`config.mk`:
```
export PLATFORM = ihp-sg13g2
export DESIGN_NAME = spi_slave_regs
export DESIGN_NICKNAME = d
export VERILOG_FILES = /design/src/rtl/spi_slave_regs.sv
export SDC_FILE = /design/constraint.sdc
export NUM_CORES = 1
export LEC_CHECK = 0
export BUFFER_PORTS_ARGS = -buffer_cell sg13g2_buf_1
export CAP_MARGIN = 20
export CORE_MARGIN = 25
export CORE_UTILIZATION = 62
export CTS_CLUSTER_DIAMETER = 30
export DETAILED_ROUTE_END_ITERATION = 10
export GPL_TIMING_DRIVEN = 0
export PLACE_DENSITY = 0.92
export SLEW_MARGIN = 15
export SYNTH_ARGS = -nofsm -noshare
export SYNTH_HDL_FRONTEND = slang
export SYNTH_SLANG_ARGS = --single-unit
```
`constraint.sdc`:
```
create_clock -name CLK_I -period 3.2 [get_ports CLK_I]
set_input_delay 0.16 -clock CLK_I [delete_from_list [all_inputs] [get_ports CLK_I]]
set_output_delay 0.16 -clock CLK_I [all_outputs]
set_load 0.005 [all_outputs]
```
`src/rtl/spi_slave_regs.sv`:
```
// spi_slave_regs: SPI mode-0 responder giving a master single-word read/write
// access to a word buffer through a request/acknowledge port.
// The SPI pins are oversampled in the CLK_I domain.
// Write frame: command byte, then DATA_W data bits.
// Read frame:  command byte, a dummy byte, then DATA_W data bits on MISO.
module spi_slave_regs #(
    parameter int DATA_W      = 32,
    parameter int ADDR_W      = 7,
    parameter int SYNC_STAGES = 2
) (
    input  logic              CLK_I,
    input  logic              RST_N_I,
    input  logic              SPI_CLK,
    input  logic              SPI_CS_N,
    input  logic              SPI_MOSI,
    output logic              SPI_MISO,
    output logic [ADDR_W-1:0] BUF_ADDR_O,
    output logic [DATA_W-1:0] BUF_DATA_O,
    input  logic [DATA_W-1:0] BUF_DATA_I,
    output logic              BUF_WE_O,
    output logic              BUF_REQ_O,
    input  logic              BUF_ACK_I,
    output logic              FRAME_ERR_O
);

    // Counter value seen when the last bit of each phase is being sampled.
    localparam logic [5:0] CMD_LAST   = 6'd7;
    localparam logic [5:0] DUMMY_LAST = 6'd15;
    localparam logic [5:0] RD_LAST    = 6'(16 + DATA_W - 1);
    localparam logic [5:0] WR_LAST    = 6'(8 + DATA_W - 1);

    typedef enum logic [2:0] {
        ST_IDLE     = 3'd0,
        ST_CMD      = 3'd1,
        ST_RD_DUMMY = 3'd2,
        ST_RD_DATA  = 3'd3,
        ST_WR_DATA  = 3'd4,
        ST_WR_REQ   = 3'd5,
        ST_DONE     = 3'd6
    } state_t;

    logic [SYNC_STAGES-1:0] sck_sync_r;
    logic [SYNC_STAGES-1:0] cs_sync_r;
    logic [SYNC_STAGES-1:0] mosi_sync_r;
    logic                   sck_prev_r;
    logic                   cs_prev_r;

    logic sck_s;
    logic cs_s;
    logic mosi_s;
    logic sck_rise_s;
    logic sck_fall_s;
    logic cs_rise_s;
    logic cs_fall_s;
    logic sample_s;
    logic ack_s;
    logic rd_trig_s;
    logic wr_trig_s;
    logic [ADDR_W-1:0] cmd_addr_s;

    state_t            state_r;
    logic [5:0]        bit_cnt_r;
    logic [DATA_W-1:0] shift_r;
    logic [DATA_W-1:0] rd_shift_r;
    logic [ADDR_W-1:0] cmd_addr_r;
    logic              rd_pend_r;   // read wanted but a prior request still occupies the port
    logic              rd_want_r;   // this frame still wants read data from the next ACK
    logic              rd_got_r;    // read data arrived in time for this frame
    logic              wr_pend_r;   // write wanted but a prior request still occupies the port
    logic              wr_out_r;    // this frame's write request is outstanding
    logic              req_r;
    logic              we_r;
    logic [ADDR_W-1:0] addr_r;
    logic [DATA_W-1:0] wdata_r;
    logic              miso_r;
    logic              err_r;

    assign sck_s  = sck_sync_r[SYNC_STAGES-1];
    assign cs_s   = cs_sync_r[SYNC_STAGES-1];
    assign mosi_s = mosi_sync_r[SYNC_STAGES-1];

    assign sck_rise_s = sck_s & ~sck_prev_r;
    assign sck_fall_s = ~sck_s & sck_prev_r;
    assign cs_rise_s  = cs_s & ~cs_prev_r;
    assign cs_fall_s  = ~cs_s & cs_prev_r;

    // A chip-select rise takes precedence over a clock edge in the same cycle.
    assign sample_s   = sck_rise_s & ~cs_rise_s;
    assign ack_s      = req_r & BUF_ACK_I;
    assign cmd_addr_s = {shift_r[ADDR_W-2:0], mosi_s};

    assign rd_trig_s = (state_r == ST_CMD) && sample_s && (bit_cnt_r == CMD_LAST) && !shift_r[6];
    assign wr_trig_s = (state_r == ST_WR_DATA) && sample_s && (bit_cnt_r == WR_LAST);

    // Synchronize the SPI pins and keep the previous level for edge detection.
    always_ff @(posedge CLK_I or negedge RST_N_I) begin
        if (!RST_N_I) begin
            sck_sync_r  <= {SYNC_STAGES{1'b0}};
            cs_sync_r   <= {SYNC_STAGES{1'b1}};
            mosi_sync_r <= {SYNC_STAGES{1'b0}};
            sck_prev_r  <= 1'b0;
            cs_prev_r   <= 1'b1;
        end else begin
            sck_sync_r  <= {sck_sync_r[SYNC_STAGES-2:0], SPI_CLK};
            cs_sync_r   <= {cs_sync_r[SYNC_STAGES-2:0], SPI_CS_N};
            mosi_sync_r <= {mosi_sync_r[SYNC_STAGES-2:0], SPI_MOSI};
            sck_prev_r  <= sck_s;
            cs_prev_r   <= cs_s;
        end
    end

    // Frame FSM, shift registers and buffer request engine.
    always_ff @(posedge CLK_I or negedge RST_N_I) begin
        if (!RST_N_I) begin
            state_r    <= ST_IDLE;
            bit_cnt_r  <= 6'd0;
            shift_r    <= {DATA_W{1'b0}};
            rd_shift_r <= {DATA_W{1'b0}};
            cmd_addr_r <= {ADDR_W{1'b0}};
            rd_pend_r  <= 1'b0;
            rd_want_r  <= 1'b0;
            rd_got_r   <= 1'b0;
            wr_pend_r  <= 1'b0;
            wr_out_r   <= 1'b0;
            req_r      <= 1'b0;
            we_r       <= 1'b0;
            addr_r     <= {ADDR_W{1'b0}};
            wdata_r    <= {DATA_W{1'b0}};
            miso_r     <= 1'b0;
            err_r      <= 1'b0;
        end else begin
            err_r <= 1'b0;

            // Request engine: one access at a time; REQ drops the cycle after ACK.
            if (ack_s) begin
                req_r    <= 1'b0;
                wr_out_r <= 1'b0;
                // An ACK seen while our read is still queued belongs to an older request.
                if (rd_want_r && !rd_pend_r) begin
                    rd_shift_r <= BUF_DATA_I;
                    rd_got_r   <= 1'b1;
                    rd_want_r  <= 1'b0;
                end
            end else if (!req_r) begin
                if (rd_trig_s) begin
                    req_r  <= 1'b1;
                    we_r   <= 1'b0;
                    addr_r <= cmd_addr_s;
                end else if (rd_pend_r) begin
                    req_r     <= 1'b1;
                    we_r      <= 1'b0;
                    addr_r    <= cmd_addr_r;
                    rd_pend_r <= 1'b0;
                end else if (wr_trig_s) begin
                    req_r    <= 1'b1;
                    we_r     <= 1'b1;
                    addr_r   <= cmd_addr_r;
                    wdata_r  <= {shift_r[DATA_W-2:0], mosi_s};
                    wr_out_r <= 1'b1;
                end else if (wr_pend_r) begin
                    req_r     <= 1'b1;
                    we_r      <= 1'b1;
                    addr_r    <= cmd_addr_r;
                    wdata_r   <= shift_r;
                    wr_out_r  <= 1'b1;
                    wr_pend_r <= 1'b0;
                end
            end

            if (rd_trig_s) begin
                rd_want_r <= 1'b1;
                if (req_r) begin
                    rd_pend_r <= 1'b1;
                end
            end
            if (wr_trig_s && req_r) begin
                wr_pend_r <= 1'b1;
            end

            // Frame sequencing; assignments here override the engine on abort/timeout.
            case (state_r)
                ST_IDLE: begin
                    miso_r <= 1'b0;
                    if (cs_fall_s) begin
                        state_r    <= ST_CMD;
                        bit_cnt_r  <= 6'd0;
                        shift_r    <= {DATA_W{1'b0}};
                        rd_shift_r <= {DATA_W{1'b0}};
                        rd_got_r   <= 1'b0;
                    end
                end
                ST_CMD: begin
                    miso_r <= 1'b0;
                    if (cs_rise_s) begin
                        state_r   <= ST_IDLE;
                        err_r     <= 1'b1;
                        rd_pend_r <= 1'b0;
                        rd_want_r <= 1'b0;
                    end else if (sck_rise_s) begin
                        shift_r   <= {shift_r[DATA_W-2:0], mosi_s};
                        bit_cnt_r <= bit_cnt_r + 6'd1;
                        if (bit_cnt_r == CMD_LAST) begin
                            cmd_addr_r <= cmd_addr_s;
                            state_r    <= shift_r[6] ? ST_WR_DATA : ST_RD_DUMMY;
                        end
                    end
                end
                ST_RD_DUMMY: begin
                    miso_r <= 1'b0;
                    if (cs_rise_s) begin
                        state_r   <= ST_IDLE;
                        err_r     <= 1'b1;
                        rd_pend_r <= 1'b0;
                        rd_want_r <= 1'b0;
                    end else if (sck_rise_s) begin
                        bit_cnt_r <= bit_cnt_r + 6'd1;
                        if (bit_cnt_r == DUMMY_LAST) begin
                            state_r <= ST_RD_DATA;
                            // Data not in hand: send zeros and discard whatever arrives later.
                            if (!rd_got_r) begin
                                err_r      <= 1'b1;
                                rd_want_r  <= 1'b0;
                                rd_shift_r <= {DATA_W{1'b0}};
                            end
                        end
                    end
                end
                ST_RD_DATA: begin
                    if (cs_rise_s) begin
                        state_r   <= ST_IDLE;
                        err_r     <= 1'b1;
                        miso_r    <= 1'b0;
                        rd_pend_r <= 1'b0;
                        rd_want_r <= 1'b0;
                    end else if (sck_rise_s) begin
                        bit_cnt_r <= bit_cnt_r + 6'd1;
                        if (bit_cnt_r == RD_LAST) begin
                            state_r <= ST_DONE;
                            miso_r  <= 1'b0;
                        end
                    end else if (sck_fall_s) begin
                        miso_r     <= rd_shift_r[DATA_W-1];
                        rd_shift_r <= {rd_shift_r[DATA_W-2:0], 1'b0};
                    end
                end
                ST_WR_DATA: begin
                    miso_r <= 1'b0;
                    if (cs_rise_s) begin
                        state_r <= ST_IDLE;
                        err_r   <= 1'b1;
                    end else if (sck_rise_s) begin
                        shift_r   <= {shift_r[DATA_W-2:0], mosi_s};
                        bit_cnt_r <= bit_cnt_r + 6'd1;
                        if (bit_cnt_r == WR_LAST) begin
                            state_r <= ST_WR_REQ;
                        end
                    end
                end
                ST_WR_REQ: begin
                    miso_r <= 1'b0;
                    // Chip select may already be high; the write still completes.
                    if (ack_s && wr_out_r) begin
                        state_r <= cs_s ? ST_IDLE : ST_DONE;
                    end
                end
                ST_DONE: begin
                    miso_r <= 1'b0;
                    if (cs_rise_s) begin
                        state_r <= ST_IDLE;
                    end
                end
                default: begin
                    state_r <= ST_IDLE;
                    miso_r  <= 1'b0;
                end
            endcase
        end
    end

    assign SPI_MISO    = miso_r;
    assign BUF_ADDR_O  = addr_r;
    assign BUF_DATA_O  = wdata_r;
    assign BUF_WE_O    = we_r;
    assign BUF_REQ_O   = req_r;
    assign FRAME_ERR_O = err_r;

endmodule

```
`ihp-sg13g2_excerpts/config.mk`:
```
# Some lines of ihp-sg13g2/config.mk
# A value set with ?= is a default, which the design's own settings replace.
export DONT_USE_CELLS += \
sg13g2_lgcp_1 \
sg13g2_sighold \
sg13g2_slgcp_1 \
sg13g2_dfrbp_2
export IO_PLACER_V ?= Metal2
export IO_PLACER_H ?= Metal3
export MIN_ROUTING_LAYER    ?= Metal2
export MAX_ROUTING_LAYER    ?= Metal5
```
`ihp-sg13g2_excerpts/tech.lef`:
```
# Some lines of ihp-sg13g2/lef/sg13g2_tech.lef
LAYER Metal2
  TYPE ROUTING ;
  DIRECTION VERTICAL ;
  PITCH 0.48 ;
  WIDTH 0.20 ;
END Metal2
LAYER Metal3
  TYPE ROUTING ;
  DIRECTION HORIZONTAL ;
  PITCH 0.42 ;
  WIDTH 0.20 ;
END Metal3
LAYER Metal4
  TYPE ROUTING ;
  DIRECTION VERTICAL ;
  PITCH 0.48 ;
  WIDTH 0.20 ;
END Metal4
LAYER Metal5
  TYPE ROUTING ;
  DIRECTION HORIZONTAL ;
  PITCH 0.42 ;
  WIDTH 0.20 ;
END Metal5
# Some lines of ihp-sg13g2/lef/sg13g2_stdcell.lef
SITE CoreSite
  CLASS CORE ;
  SIZE 0.48 BY 3.78 ;
END CoreSite
```
`ihp-sg13g2_excerpts/setRC.tcl`:
```
# Some lines of ihp-sg13g2/setRC.tcl
# Resistance in kohm and capacitance in pF, per um of wire. Final timing uses extracted values instead.
set_layer_rc -layer Metal2 -resistance 2.53519E-03 -capacitance 1.69121E-04
set_layer_rc -layer Metal3 -resistance 1.54329E-03 -capacitance 1.82832E-04
set_layer_rc -layer Metal4 -resistance 6.31424E-04 -capacitance 1.66454E-04
set_layer_rc -layer Metal5 -resistance 6.84051E-04 -capacitance 8.57431E-05
set_wire_rc -signal -resistance 2.07259E-03 -capacitance 1.73072E-04
set_wire_rc -clock -resistance 2.48603E-03 -capacitance 1.44812E-04
```
`ihp-sg13g2_excerpts/cells.lib`:
```
/* An excerpt, not the whole library; the values are those that the flow read. Cells: for some kinds
   of gate, the type with the most instances after synthesis (run 1). It also covers part of the
   worst setup path after layout (run 1). Delay tables are given for some arcs of that path. The
   other tables are samples, cut to their first index points. Other cells, attributes and tables are
   omitted. */
/* ihp-sg13g2/lib/sg13g2_stdcell_typ_1p20V_25C.lib */
library (sg13g2_stdcell_typ_1p20V_25C) {
  delay_model : table_lookup;
  capacitive_load_unit (1,pf);
  leakage_power_unit : "1pW";
  time_unit : "1ns";
  voltage_unit : "1V";
  nom_temperature : 25;
  nom_voltage : 1.2;
  operating_conditions (sg13g2_stdcell_typ_1p20V_25C) {
    process : 1;
    temperature : 25;
    voltage : 1.2;
  }
  lu_table_template (TIMING_DELAY_7x7ds1) {
    variable_1 : input_net_transition;
    variable_2 : total_output_net_capacitance;
  }
  power_lut_template (passive_POWER_7x1ds1) {
    variable_1 : input_transition_time;
  }
  cell (sg13g2_buf_2) {
    area : 9.072;
    pin (X) {
      direction : "output";
      function : "A";
      timing () {
        related_pin : "A";
        timing_sense : positive_unate;
        timing_type : combinational;
        cell_rise (TIMING_DELAY_7x7ds1) {
          index_1 ("0.0186, 0.0966, 0.174, 0.3294, 0.6408, 1.263, 2.5074");
          index_2 ("0.001, 0.0468, 0.078, 0.1296, 0.216, 0.36, 0.6");
          values ( \
            "0.0560683, 0.126202, 0.169967, 0.241918, 0.362315, 0.562233, 0.895548", \
            "0.0935084, 0.164723, 0.20844, 0.280341, 0.400506, 0.601202, 0.934418", \
            "0.117733, 0.190429, 0.234213, 0.306203, 0.42641, 0.626761, 0.960431", \
            "0.152792, 0.229717, 0.272788, 0.344359, 0.46425, 0.664215, 0.997503", \
            "0.200937, 0.287749, 0.330368, 0.401223, 0.520785, 0.719891, 1.05289", \
            "0.26609, 0.368462, 0.411913, 0.48229, 0.601108, 0.800279, 1.13212", \
            "0.354724, 0.48041, 0.528316, 0.600564, 0.719995, 0.917843, 1.24889" \
          );
        }
      }
    }
    pin (A) {
      direction : "input";
      capacitance : 0.00261926;
    }
  }
  cell (sg13g2_dfrbpq_1) {
    area : 48.9888;
    cell_leakage_power : 510.516;
    pin (Q) {
      direction : "output";
      function : "IQ";
      timing () {
        related_pin : "CLK";
        timing_sense : non_unate;
        timing_type : rising_edge;
        cell_fall (TIMING_DELAY_7x7ds1) {
          index_1 ("0.0186, 0.0966, 0.174, 0.3294, 0.6408, 1.263, 2.5074");
          index_2 ("0.001, 0.0234, 0.039, 0.0648, 0.108, 0.18, 0.3");
          values ( \
            "0.154285, 0.209118, 0.243731, 0.300859, 0.396453, 0.555453, 0.820278", \
            "0.191894, 0.246853, 0.281603, 0.338701, 0.434144, 0.593605, 0.857955", \
            "0.217177, 0.272107, 0.306819, 0.363899, 0.459339, 0.618299, 0.883161", \
            "0.253708, 0.308658, 0.343414, 0.400468, 0.495945, 0.654813, 0.919667", \
            "0.304544, 0.359502, 0.394272, 0.451322, 0.546755, 0.705678, 0.97054", \
            "0.373717, 0.428682, 0.463415, 0.520528, 0.615938, 0.774976, 1.03977", \
            "0.460282, 0.51517, 0.549932, 0.607023, 0.702482, 0.861511, 1.12629" \
          );
        }
      }
    }
    pin (CLK) {
      direction : "input";
      capacitance : 0.00276968;
      internal_power () {
        rise_power (passive_POWER_7x1ds1) {
          index_1 ("0.0186, 0.0966");
          values ( \
            "0.0110468, 0.0106605" \
          );
        }
      }
    }
    pin (D) {
      direction : "input";
      capacitance : 0.00141962;
    }
    pin (RESET_B) {
      direction : "input";
      capacitance : 0.00508666;
    }
    ff (IQ,IQN) {
      clear : "RESET_B'";
      clocked_on : "CLK";
      next_state : "D";
    }
  }
  cell (sg13g2_nand2_1) {
    area : 7.2576;
    cell_leakage_power : 81.2456;
    pin (Y) {
      direction : "output";
      function : "!(A*B)";
    }
    pin (A) {
      direction : "input";
      capacitance : 0.00288593;
    }
    pin (B) {
      direction : "input";
      capacitance : 0.00297812;
    }
  }
  cell (sg13g2_o21ai_1) {
    area : 9.072;
    cell_leakage_power : 126.64;
    pin (Y) {
      direction : "output";
      function : "!((A1+A2)*B1)";
    }
    pin (A1) {
      direction : "input";
      capacitance : 0.00337155;
    }
    pin (A2) {
      direction : "input";
      capacitance : 0.0033406;
    }
    pin (B1) {
      direction : "input";
      capacitance : 0.00320963;
    }
  }
}
```
== Use of the excerpt's cells after synthesis (run 1) ==
Cells by type
  dfrbpq_1: count 136, area of all instances 6662.5 um^2
  o21ai_1: count 108, area of all instances 979.8 um^2
  nand2_1: count 106, area of all instances 769.3 um^2
  buf_2: count 15, area of all instances 136.1 um^2
  types not in the excerpt (29): count 333, area of all instances 3373.5 um^2
  total: count 698, area of all instances 11921.1 um^2

== Worst setup path after layout (run 1), arc by arc ==
With extracted wires. A load is pins plus wire; the timer also models wire resistance, so a delay can differ from the table's value at that load.
Launch
  path kind: reg-to-reg
  launch clock arrival: 0.4317 ns
Arc by arc
  dfrbpq_1: arc CLK -> Q, transitions rise -> fall, input wire delay 0.0000 ns, input slew 0.0401 ns, output load 0.0053 pF, cell delay 0.1751 ns, arrival at the output 0.6068 ns
  buf_2: arc A -> X, transitions fall -> fall, input wire delay 0.0000 ns, input slew 0.0258 ns, output load 0.0183 pF, cell delay 0.0875 ns, arrival at the output 0.6944 ns
  buf_1: arc A -> X, transitions fall -> fall, input wire delay 0.0002 ns, input slew 0.0399 ns, output load 0.0352 pF, cell delay 0.1434 ns, arrival at the output 0.8380 ns
  or2_1: arc B -> X, transitions fall -> fall, input wire delay 0.0004 ns, input slew 0.1144 ns, output load 0.0140 pF, cell delay 0.1613 ns, arrival at the output 0.9997 ns
  nor4_1: arc D -> Y, transitions fall -> rise, input wire delay 0.0002 ns, input slew 0.0606 ns, output load 0.0062 pF, cell delay 0.1470 ns, arrival at the output 1.1468 ns
  buf_2: arc A -> X, transitions rise -> rise, input wire delay 0.0001 ns, input slew 0.1670 ns, output load 0.0103 pF, cell delay 0.1302 ns, arrival at the output 1.2771 ns
  buf_1: arc A -> X, transitions rise -> rise, input wire delay 0.0001 ns, input slew 0.0380 ns, output load 0.0423 pF, cell delay 0.1760 ns, arrival at the output 1.4532 ns
  a21o_1: arc A2 -> X, transitions rise -> rise, input wire delay 0.0004 ns, input slew 0.1774 ns, output load 0.0049 pF, cell delay 0.1555 ns, arrival at the output 1.6091 ns
  buf_2: arc A -> X, transitions rise -> rise, input wire delay 0.0001 ns, input slew 0.0385 ns, output load 0.0240 pF, cell delay 0.1009 ns, arrival at the output 1.7101 ns
  nand2_2: arc A -> Y, transitions rise -> fall, input wire delay 0.0002 ns, input slew 0.0588 ns, output load 0.0442 pF, cell delay 0.1430 ns, arrival at the output 1.8532 ns
  buf_4: arc A -> X, transitions fall -> fall, input wire delay 0.0008 ns, input slew 0.1630 ns, output load 0.0139 pF, cell delay 0.1303 ns, arrival at the output 1.9843 ns
  buf_1: arc A -> X, transitions fall -> fall, input wire delay 0.0001 ns, input slew 0.0310 ns, output load 0.0376 pF, cell delay 0.1447 ns, arrival at the output 2.1292 ns
  a22oi_1: arc A2 -> Y, transitions fall -> rise, input wire delay 0.0003 ns, input slew 0.1214 ns, output load 0.0081 pF, cell delay 0.1411 ns, arrival at the output 2.2706 ns
At the end point
  arrival time: 2.2707 ns
  required time: 3.4880 ns
  path slack: 1.2173 ns

==> impl_metrics.csv, run 1 <==
group,metric,value,unit
sta,slew_viol_final,0,
clocking,clockRootBuffer,"buf_4",
outcome,violations,"fanout limit",
sta,setup_viol,0,
pwr,comb_power_share,15.3,%
critical_path,path_class,"flop to flop",
layout,area_growth_syn_to_layout,21.4,%
critical_path,start_kind,"flop",
layout,drive_above_1_share,8.19,%
sta,fmax,0.504,GHz
global_routing,antenna_found_initial,1,
die,die_x,189,um
pwr,peakVddDrop,0.00637,V
synth,syn_area,11900,sq um
critical_path,crit_arrival,2270,ps
global_routing,grt_usage,10.3,%
critical_path,crit_path_top_delay_cell,"dfrbpq_1",
sta,final_hold_viol_count,0,
place,detailed_place_hpwl,17.9,mm
clocking,cts.sinks,136,
critical_path,critical_path_depth,12,
clocking,cts_tree,"done",
place,io_buffers,80,
clocking,ctsHoldBuffers,34,
synth,syn_area_per_cell,17.1,sq um
layout,layout_common_cells,"buf_1, dfrbpq_1, o21ai_1",
detailed_routing,drt_iter0_drc,672,
critical_path,startpoint,"state_r[0]",
detailed_routing,wire_per_inst,29.3,um
pwr,p_clk_share,28.5,%
synth,ys_ff_latch,136,
clocking,worstSkewPairLatency,430,ps
pwr,power.density,306,nW/um^2
critical_path,r2r-start,"state_r[0]",
clocking,postCtsSetupBuffers,0,
sta,min_period_over_period,62.0,%
global_routing,grt_pass1_vias,6056,
sta,slew_headroom,81.1,%
detailed_routing,drc,0,
detailed_routing,drt_pre_antenna_iters,5,
sta,fin_crit,1980,ps
pwr,p_total,4430,uW
place,gp_congestion,0.511,
synth,synth.distinct_cells,33,
die,initial_utilization,63.6,%
critical_path,critical_path_buf_inv_count,7,
die,design.die.area,35600,sq um
pwr,p_leak,0.388,uW
synth,ys_warn_count,1,
pwr,p_switching,998,uW
outcome,outcome,"finished with violations",
min_path,whs_path_depth,4,
job,cap_violations,0,
clocking,cts_resized,0,
layout,final_cells,940,
clocking,htreeDepth,5,
die,tap_cells,0,
sta,setup-tns-final,0,ps
synth,synth_area_leader_cell,"dfrbpq_1",
die,dieHeight,189,um
place,placed_cell_area,13000,sq um
min_path,hp-class,"primary input to flop",
detailed_routing,wl,27.6,mm
critical_path,crit_family,"buffers and inverters",
synth,synth.area.top_cells,"dfrbpq_1, o21ai_1, nand2_1",
layout,final_area,14500,sq um
place,placed_cells,849,
synth,syn-num-nets,736,
sta,worst_slew_pin_slew,474,ps
critical_path,cp.required,3490,ps
sta,drv_fanout,1,
clocking,clockBufferDepth,3,
min_path,min_from,"BUF_DATA_I[27]",
clocking,numCtsBuffers,49,
layout,n_antenna_cell,0,
clocking,clkTransAtPathRegs,40,ps
die,core_area,18700,sq um
synth,synth_seq_area_share,55.9,%
pwr,power_frac_seq,56.2,%
sta,hold_ws,36.9,ps
sta,finClkSkew,15.2,ps
pwr,p_sw_share,22.5,%
sta,rsz0062_at_grt,"false",
synth,yosys.area.top_type_share,55.9,%
die,core.rowCount,36,
die,boundaryPins,81,
global_routing,grt_max_degree,17,
global_routing,overflow,0,
layout,nNetsFinal,972,
global_routing,grt_pass1_wl,42.9,mm
layout,layout_commonest_cell,"buf_1",
critical_path,slowest_delay,180,ps
critical_path,cp_max_fo,8,
detailed_routing,viasPerCell,6.86,
pwr,internal_power,3430,uW
synth,synthCells,698,
critical_path,end_kind,"flop",
detailed_routing,ant_nets,0,
detailed_routing,via_count,6451,
critical_path,cp_cell_sequence,"buf_2, buf_1, or2_1, nor4_1, buf_2, buf_1, a21o_1, buf_2, nand2_2, buf_4, buf_1, a22oi_1",
critical_path,rr_worst_depth,12,
==> stage by stage <==
stage	setup slack (ps)	utilization, %
2_1_floorplan	1890	-
3_3_place_gp	-193	66.7
3_5_place_dp	1330	69.4
4_1_cts	1290	77.2
5_1_grt	1120	77.2
6_report	1220	77.2
==> logic make-up (layout without fill, tap and decap cells) <==
group | count (synthesis) | count (layout) | synth area share [%]
compound gates | 195 | 195 | 15.7
xor+xnor | 5 | 5 | 0.609
mux | 23 | 23 | 3.50
buf+inv | 102 | 344 | 6.41
flops | 136 | 136 | 55.9
simple gates | 237 | 237 | 17.9
==> tightest hold or removal path: cells and delay by family <==
family / cells / cell delay, ps
compound gates: 2 / 150
buf+inv: 1 / 50
simple gates: 1 / 70
==> per-layer routing <==
layer	vias up	part of all wire, %	global-route usage [%]	wire length [um]
Metal2	2999	50	27.9	13700
Metal3	466	39	13.8	10600
Metal5	-	0.19	0	51
Metal1	2972	-	-	-
Metal4	14	11	1.42	3150
==> power by group through the flow <==
| stage | sequential, uW | clock (uW) | combinational, uW |
|---|---|---|---|
| after global routing | 2500 | 1340 | 726 |
| after detailed placement | 2510 | 0 | 603 |
| after floorplan | 2490 | 0 | 407 |
| after global placement | 2530 | 0 | 516 |
| final | 2490 | 1260 | 677 |
| after CTS | 2490 | 1240 | 642 |
==> state kept, by name (all words and copies together), names as in the netlist, 2 cells and up <==
signal	flops
BUF_ADDR_O	7
BUF_DATA_O	32
bit_cnt_r	6
cmd_addr_r	7
cs_sync_r	2
mosi_sync_r	2
rd_shift_r	32
sck_sync_r	2
shift_r	32
state_r	3
==> layout make-up <==
class                           count  area, sq um
Buffer                             57          519
Timing Repair Buffer              185         1650
Clock inverter                      8         43.5
Clock buffer                       49          856
Multi-Input combinational cell    460         4500
Fill cell                         671         4270
Sequential cell                   136         6660
Inverter                           45          245
==> synthesized netlist by cell type <==
library cell	number
dfrbpq_1	136
o21ai_1	108
nand2_1	106
inv_1	45
a21oi_1	43
buf_1	35
a22oi_1	34
nand3b_1	33
and2_1	32
mux2_1	23
buf_2	15
nor2_1	14
nand3_1	11
nand4_1	8
nor3_1	8
a21o_1	5
and3_1	4
buf_4	4
nand2b_1	4
xor2_1	4
a21oi_2	3
and4_1	3
buf_8	3
nor2b_1	3
nor4_1	3
or2_1	3
a221oi_1	2
nand2_2	1
nor2b_2	1
nor4_2	1
or3_1	1
or4_1	1
xnor2_1	1
==> worst paths after layout <==
path	slack, ps	to
max	1220	BUF_DATA_O[18]
min	40	rd_shift_r[27]
max reg2reg	1220	BUF_DATA_O[18]
min reg2reg	200	cs_sync_r[1]
max in group asynchronous	2240	BUF_DATA_O[13]
min in group asynchronous	240	rd_shift_r[9]
(Power assumes the default switching activity.)
==> run 2: changes to the inputs <==
CORE_UTILIZATION = 58   (was 62)
PLACE_DENSITY = 0.87   (was 0.92)
clock period = 2 ns   (was 3.2 ns; I/O delays follow)
==> run 2 against run 1 <==
Against the previous run:
- the flow still finishes with violations (fanout limit)
- combinational power up 64%
- fmax up 4.6%
- hold slack worse by 28 ps
==> impl_metrics.csv, run 2 (synthesis results as in run 1) <==
group,metric,value,unit
outcome,outcome,"finished with violations",
outcome,violations,"fanout limit",
layout,layout_commonest_cell,"buf_1",
clocking,clockBufferDepth,3,
detailed_routing,drt_pre_antenna_iters,5,
clocking,cts.sinks,136,
critical_path,critical_path_buf_inv_count,5,
die,design.die.area,37400,sq um
critical_path,cp.required,2260,ps
global_routing,overflow,0,
min_path,hp-class,"primary input to flop",
detailed_routing,drc,0,
detailed_routing,drt_iter0_drc,639,
sta,worst_slew_pin_slew,487,ps
sta,min_period_over_period,94.7,%
clocking,clkTransAtPathRegs,20,ps
critical_path,start_kind,"flop",
sta,fin_crit,1890,ps
global_routing,grt_pass1_wl,44.6,mm
place,io_buffers,80,
critical_path,crit_family,"buffers and inverters",
layout,nNetsFinal,974,
detailed_routing,wl,29.0,mm
place,detailed_place_hpwl,17.9,mm
critical_path,crit_path_top_delay_cell,"nor4_1",
global_routing,grt_pass1_vias,6205,
pwr,peakVddDrop,0.0156,V
critical_path,cp_cell_sequence,"buf_2, nand2b_1, buf_2, buf_1, nand2_1, nor4_1, buf_2, buf_1, mux2_1, mux2_1",
detailed_routing,via_count,6529,
die,boundaryPins,81,
clocking,numCtsBuffers,49,
sta,final_hold_viol_count,0,
place,gp_congestion,0.530,
sta,slew_headroom,80.6,%
sta,drv_fanout,1,
sta,slew_viol_final,0,
clocking,clockRootBuffer,"buf_8",
layout,n_antenna_cell,0,
clocking,htreeDepth,5,
sta,worst_slack,105,ps
critical_path,path_common_cell,"buf_2",
pwr,p_leak,0.440,uW
layout,final_cells,942,
critical_path,path_class,"flop to flop",
pwr,p_total,8550,uW
layout,layout_common_cells,"buf_1, dfrbpq_1, o21ai_1",
critical_path,crit_arrival,2150,ps
sta,fmax,0.528,GHz
clocking,worstSkewPairLatency,380,ps
die,initial_utilization,59.8,%
layout,drive_above_1_share,8.92,%
detailed_routing,viasPerCell,6.93,
die,core.rowCount,37,
place,placed_cells,848,
critical_path,end_kind,"flop",
global_routing,antenna_found_initial,0,
sta,setup_viol,0,
die,dieHeight,193,um
pwr,power.density,565,nW/um^2
global_routing,grt_usage,10.5,%
die,tap_cells,0,
detailed_routing,ant_nets,0,
critical_path,slowest_delay,230,ps
die,die_x,193,um
place,pre_cts_slack,89.3,ps
global_routing,grt_max_degree,17,
critical_path,cp_max_fo,8,
detailed_routing,wire_per_inst,30.8,um
die,core_area,19900,sq um
layout,area_growth_syn_to_layout,27.0,%
clocking,cts_tree,"done",
sta,finClkSkew,25.3,ps
job,cap_violations,0,
==> run 2: cell count changes in the layout (fill, tap and decap cells not counted), sizes merged <==
cell,delta
dlygate4sd3,-3
buf,+5
==> run 2: metal layers <==
| layer | routed length [um] | part of all wire, % | track usage (%) |
|---|---|---|---|
| Metal5 | 53 | 0.18 | 0 |
| Metal4 | 3230 | 11 | 2.19 |
| Metal3 | 11100 | 38 | 13.7 |
| Metal2 | 14600 | 50 | 28.1 |
==> run 2: worst paths after layout <==
path	start	endpoint	slack [ps]	cells past startpoint
setup reg to reg	cs_sync_r[1]	BUF_ADDR_O[0]	110	10
min in group asynchronous	RST_N_I	shift_r[13]	180	2
setup / recovery	cs_sync_r[1]	BUF_ADDR_O[0]	110	10
hold reg to reg	cs_sync_r[0]	cs_sync_r[1]	190	0
hold / removal	BUF_DATA_I[5]	rd_shift_r[5]	8	4
max in group asynchronous	RST_N_I	cmd_addr_r[0]	1170	4
==> run 2: tightest hold or removal path, stage by stage <==
cell	delay [ps]
buf_1	50
and2_1	60
a21oi_1	50
o21ai_1	60
==> run 2: layout make-up <==
cell class	count	area, sq um
Inverter	45	245
Fill cell	711	4800
Timing Repair Buffer	187	1650
Multi-Input combinational cell	460	4510
Clock buffer	49	1500
Clock inverter	8	43.5
Sequential cell	136	6660
Buffer	57	519
==> run 2: per-stage QoR <==
stage | TNS [ps] | hold slack [ps] | utilization, % | area (sq um)
CTS | 0 | 1.38 | 75.6 | 15100
floorplan | 0 | 132 | - | 11900
detailed placement | 0 | 184 | 65.3 | 13000
global route | -68.7 | 24.4 | 75.9 | 15100
finish | 0 | 8.42 | 75.9 | 15100
global placement | -182730 | 184 | 62.7 | 12500
==> run 2: timing repair <==
action / 4_1_cts / 5_1_grt
endpoints found under the setup margin: 0 / 48
setup buffers: 0 / 6
hold buffers: 31 / 0
gates resized for setup: 0 / 6
endpoints found under the hold margin: 32 / 0
==> run 2: power by group <==
part / switching [uW] / total [uW] / internal, uW
Clock: 1060 / 3440 / 2380
Sequential: 117 / 4010 / 3890
Combinational: 695 / 1110 / 410
==> run 3: changes to the inputs <==
CORE_UTILIZATION = 40   (was 58)
PLACE_DENSITY = 0.65   (was 0.87)
==> run 3 against run 2 <==
Against the previous run:
- the flow still finishes with violations (fanout limit)
- count of clock-buffer cells in the layout did not move
- hold slack improved by 140 ps
- clock power fell by 2%
- global-route usage fell by 3.9 points
- fmax rose by 2.9%
- critical path type unchanged
- cell area did not move
- sequential share of layout area did not move
- final cell count fell by 0.21%
- power fell by 1.8%
- non-clock buffer count fell by 2
- utilization fell by 24 points
==> impl_metrics.csv, run 3 (synthesis results as in run 1) <==
group,metric,value,unit
clocking,cts_tree,"done",
layout,area_growth_syn_to_layout,27.0,%
sta,slew_headroom,83.5,%
die,core.rowCount,45,
detailed_routing,wl,24.4,mm
pwr,p_clk_share,40.2,%
sta,fmax,0.543,GHz
layout,layout_commonest_cell,"buf_1",
critical_path,cp_cell_sequence,"nand3_1, nor4_1, buf_2, buf_1, a21o_1, buf_2, nand2_2, buf_4, buf_1, a22oi_1",
critical_path,start_kind,"flop",
global_routing,grt_usage,6.61,%
min_path,hp-class,"primary input to asynchronous set/reset pin",
sta,fin_crit,1840,ps
clocking,clockBufferDepth,3,
pwr,p_sw_share,20.4,%
detailed_routing,ant_nets,0,
pwr,peakVddDrop,0.00687,V
clocking,clockRootBuffer,"buf_8",
detailed_routing,drc,0,
clocking,cts.sinks,136,
sta,drv_fanout,1,
die,boundaryPins,81,
clocking,htreeDepth,5,
sta,finClkSkew,4.91,ps
layout,final_area,15100,sq um
pwr,power.density,555,nW/um^2
clocking,clkTransAtPathRegs,20,ps
die,design.die.area,49600,sq um
layout,num-fill-cells,1660,
global_routing,grt_pass1_wl,37.8,mm
sta,slew_viol_final,0,
critical_path,slowest_delay,220,ps
die,initial_utilization,40.8,%
sta,worst_slew_pin_slew,414,ps
pwr,internal_power,6680,uW
detailed_routing,drt_pre_antenna_iters,4,
global_routing,grt_max_degree,17,
job,cap_violations,0,
global_routing,grt_pass1_vias,5860,
global_routing,overflow,0,
layout,layout_common_cells,"buf_1, dfrbpq_1, o21ai_1",
layout,drive_above_1_share,8.30,%
place,detailed_place_hpwl,17.6,mm
critical_path,reg2reg_slack,160,ps
place,placed_cell_area,13000,sq um
clocking,numCtsBuffers,49,
sta,setup_viol,0,
critical_path,crit_arrival,2060,ps
detailed_routing,via_count,5650,
layout,n_antenna_cell,0,
pwr,comb_power_share,12.2,%
detailed_routing,wire_per_inst,26.0,um
sta,hold_ws,150,ps
pwr,p_switching,1720,uW
clocking,worstSkewPairLatency,370,ps
place,io_buffers,80,
outcome,violations,"fanout limit",
sta,final_hold_viol_count,0,
die,core_area,29200,sq um
critical_path,cp.required,2220,ps
place,gp_congestion,0.517,
layout,nNetsFinal,972,
global_routing,antenna_found_initial,0,
critical_path,crit_path_top_delay_cell,"dfrbpq_1",
detailed_routing,drt_iter0_drc,330,
critical_path,path_class,"flop to flop",
die,dieHeight,223,um
pwr,p_leak,0.979,uW
outcome,outcome,"finished with violations",
detailed_routing,viasPerCell,6.01,
critical_path,end_kind,"flop",
die,tap_cells,0,
die,die_x,223,um
sta,min_period_over_period,92.0,%
pwr,power_frac_seq,47.5,%
sta,rsz0062_at_grt,"false",
critical_path,cp_max_fo,8,
-- run 3: changes by cell type in the layout (fill, tap and decap cells not counted), sizes merged --
cell	before	now
buf	262	255
dlygate4sd3	31	36
-- run 3: power by group through the flow --
stage	Combinational [uW]	Sequential [uW]	Clock, uW
final	1030	3990	3380
after global routing	1130	4010	3530
after CTS	1020	3990	3400
after detailed placement	968	4020	0
after global placement	872	4050	0
after floorplan	651	3990	0
-- run 3: worst max-delay path, delay by kind of cell (launching register included) --
family	cells	cell delay, ps
buffers and inverters	5	660
AO/OA/AOI/OAI	2	290
flip-flops	1	220
AND/OR/NAND/NOR	3	520
-- run 3: routing by layer --
layer / up-vias / wire length [um] / global-route usage (%) / part of all wire [%]
Metal1: 2985 / - / - / -
Metal2: 2591 / 12900 / 16.3 / 53
Metal3: 70 / 11100 / 10.6 / 45
Metal4: 4 / 416 / 0.0718 / 1.7
Metal5: - / 9 / 0 / 0.037
-- run 3: worst paths after layout --
check / start / to / depth (start not counted)
worst max register to register: bit_cnt_r[0] / BUF_DATA_O[5] / 10
worst min-delay path: RST_N_I / rd_shift_r[23] / 2
min in group CLK_I: sck_sync_r[0] / sck_sync_r[1] / 0
worst min register to register: sck_sync_r[0] / sck_sync_r[1] / 0
max in group asynchronous: RST_N_I / bit_cnt_r[2] / 4
worst max-delay path: bit_cnt_r[0] / BUF_DATA_O[5] / 10
-- run 3: stage by stage --
| stage | TNS [ps] | std cells | setup WS (ps) | util [%] | power (uW) |
|---|---|---|---|---|---|
| after floorplan | 0 | 698 | 695 | - | 4640 |
| after global placement | -214670 | 778 | -1630 | 42.8 | 4920 |
| after detailed placement | 0 | 847 | 137 | 44.5 | 4990 |
| after CTS | 0 | 940 | 118 | 51.8 | 8410 |
| after global routing | 0 | 940 | 12.5 | 51.8 | 8660 |
| final | 0 | 940 | 159 | 51.8 | 8400 |
-- run 3: what timing repair did --
action	CTS	global route
setup buffers	0	0
hold endpoints to repair	37	0
hold buffers	36	0
gates resized for setup	0	1
endpoints found under the setup margin	0	10
-- run 3: cell type report --
class	count	area, sq um	share of cell area, %
sequential	136	6660	44.0
multi-input combinational	460	4500	29.7
timing repair buffer	185	1670	11.0
clock buffer	49	1500	9.93
buffer	57	519	3.43
inverter	45	245	1.62
clock inverter	8	43.5	0.288
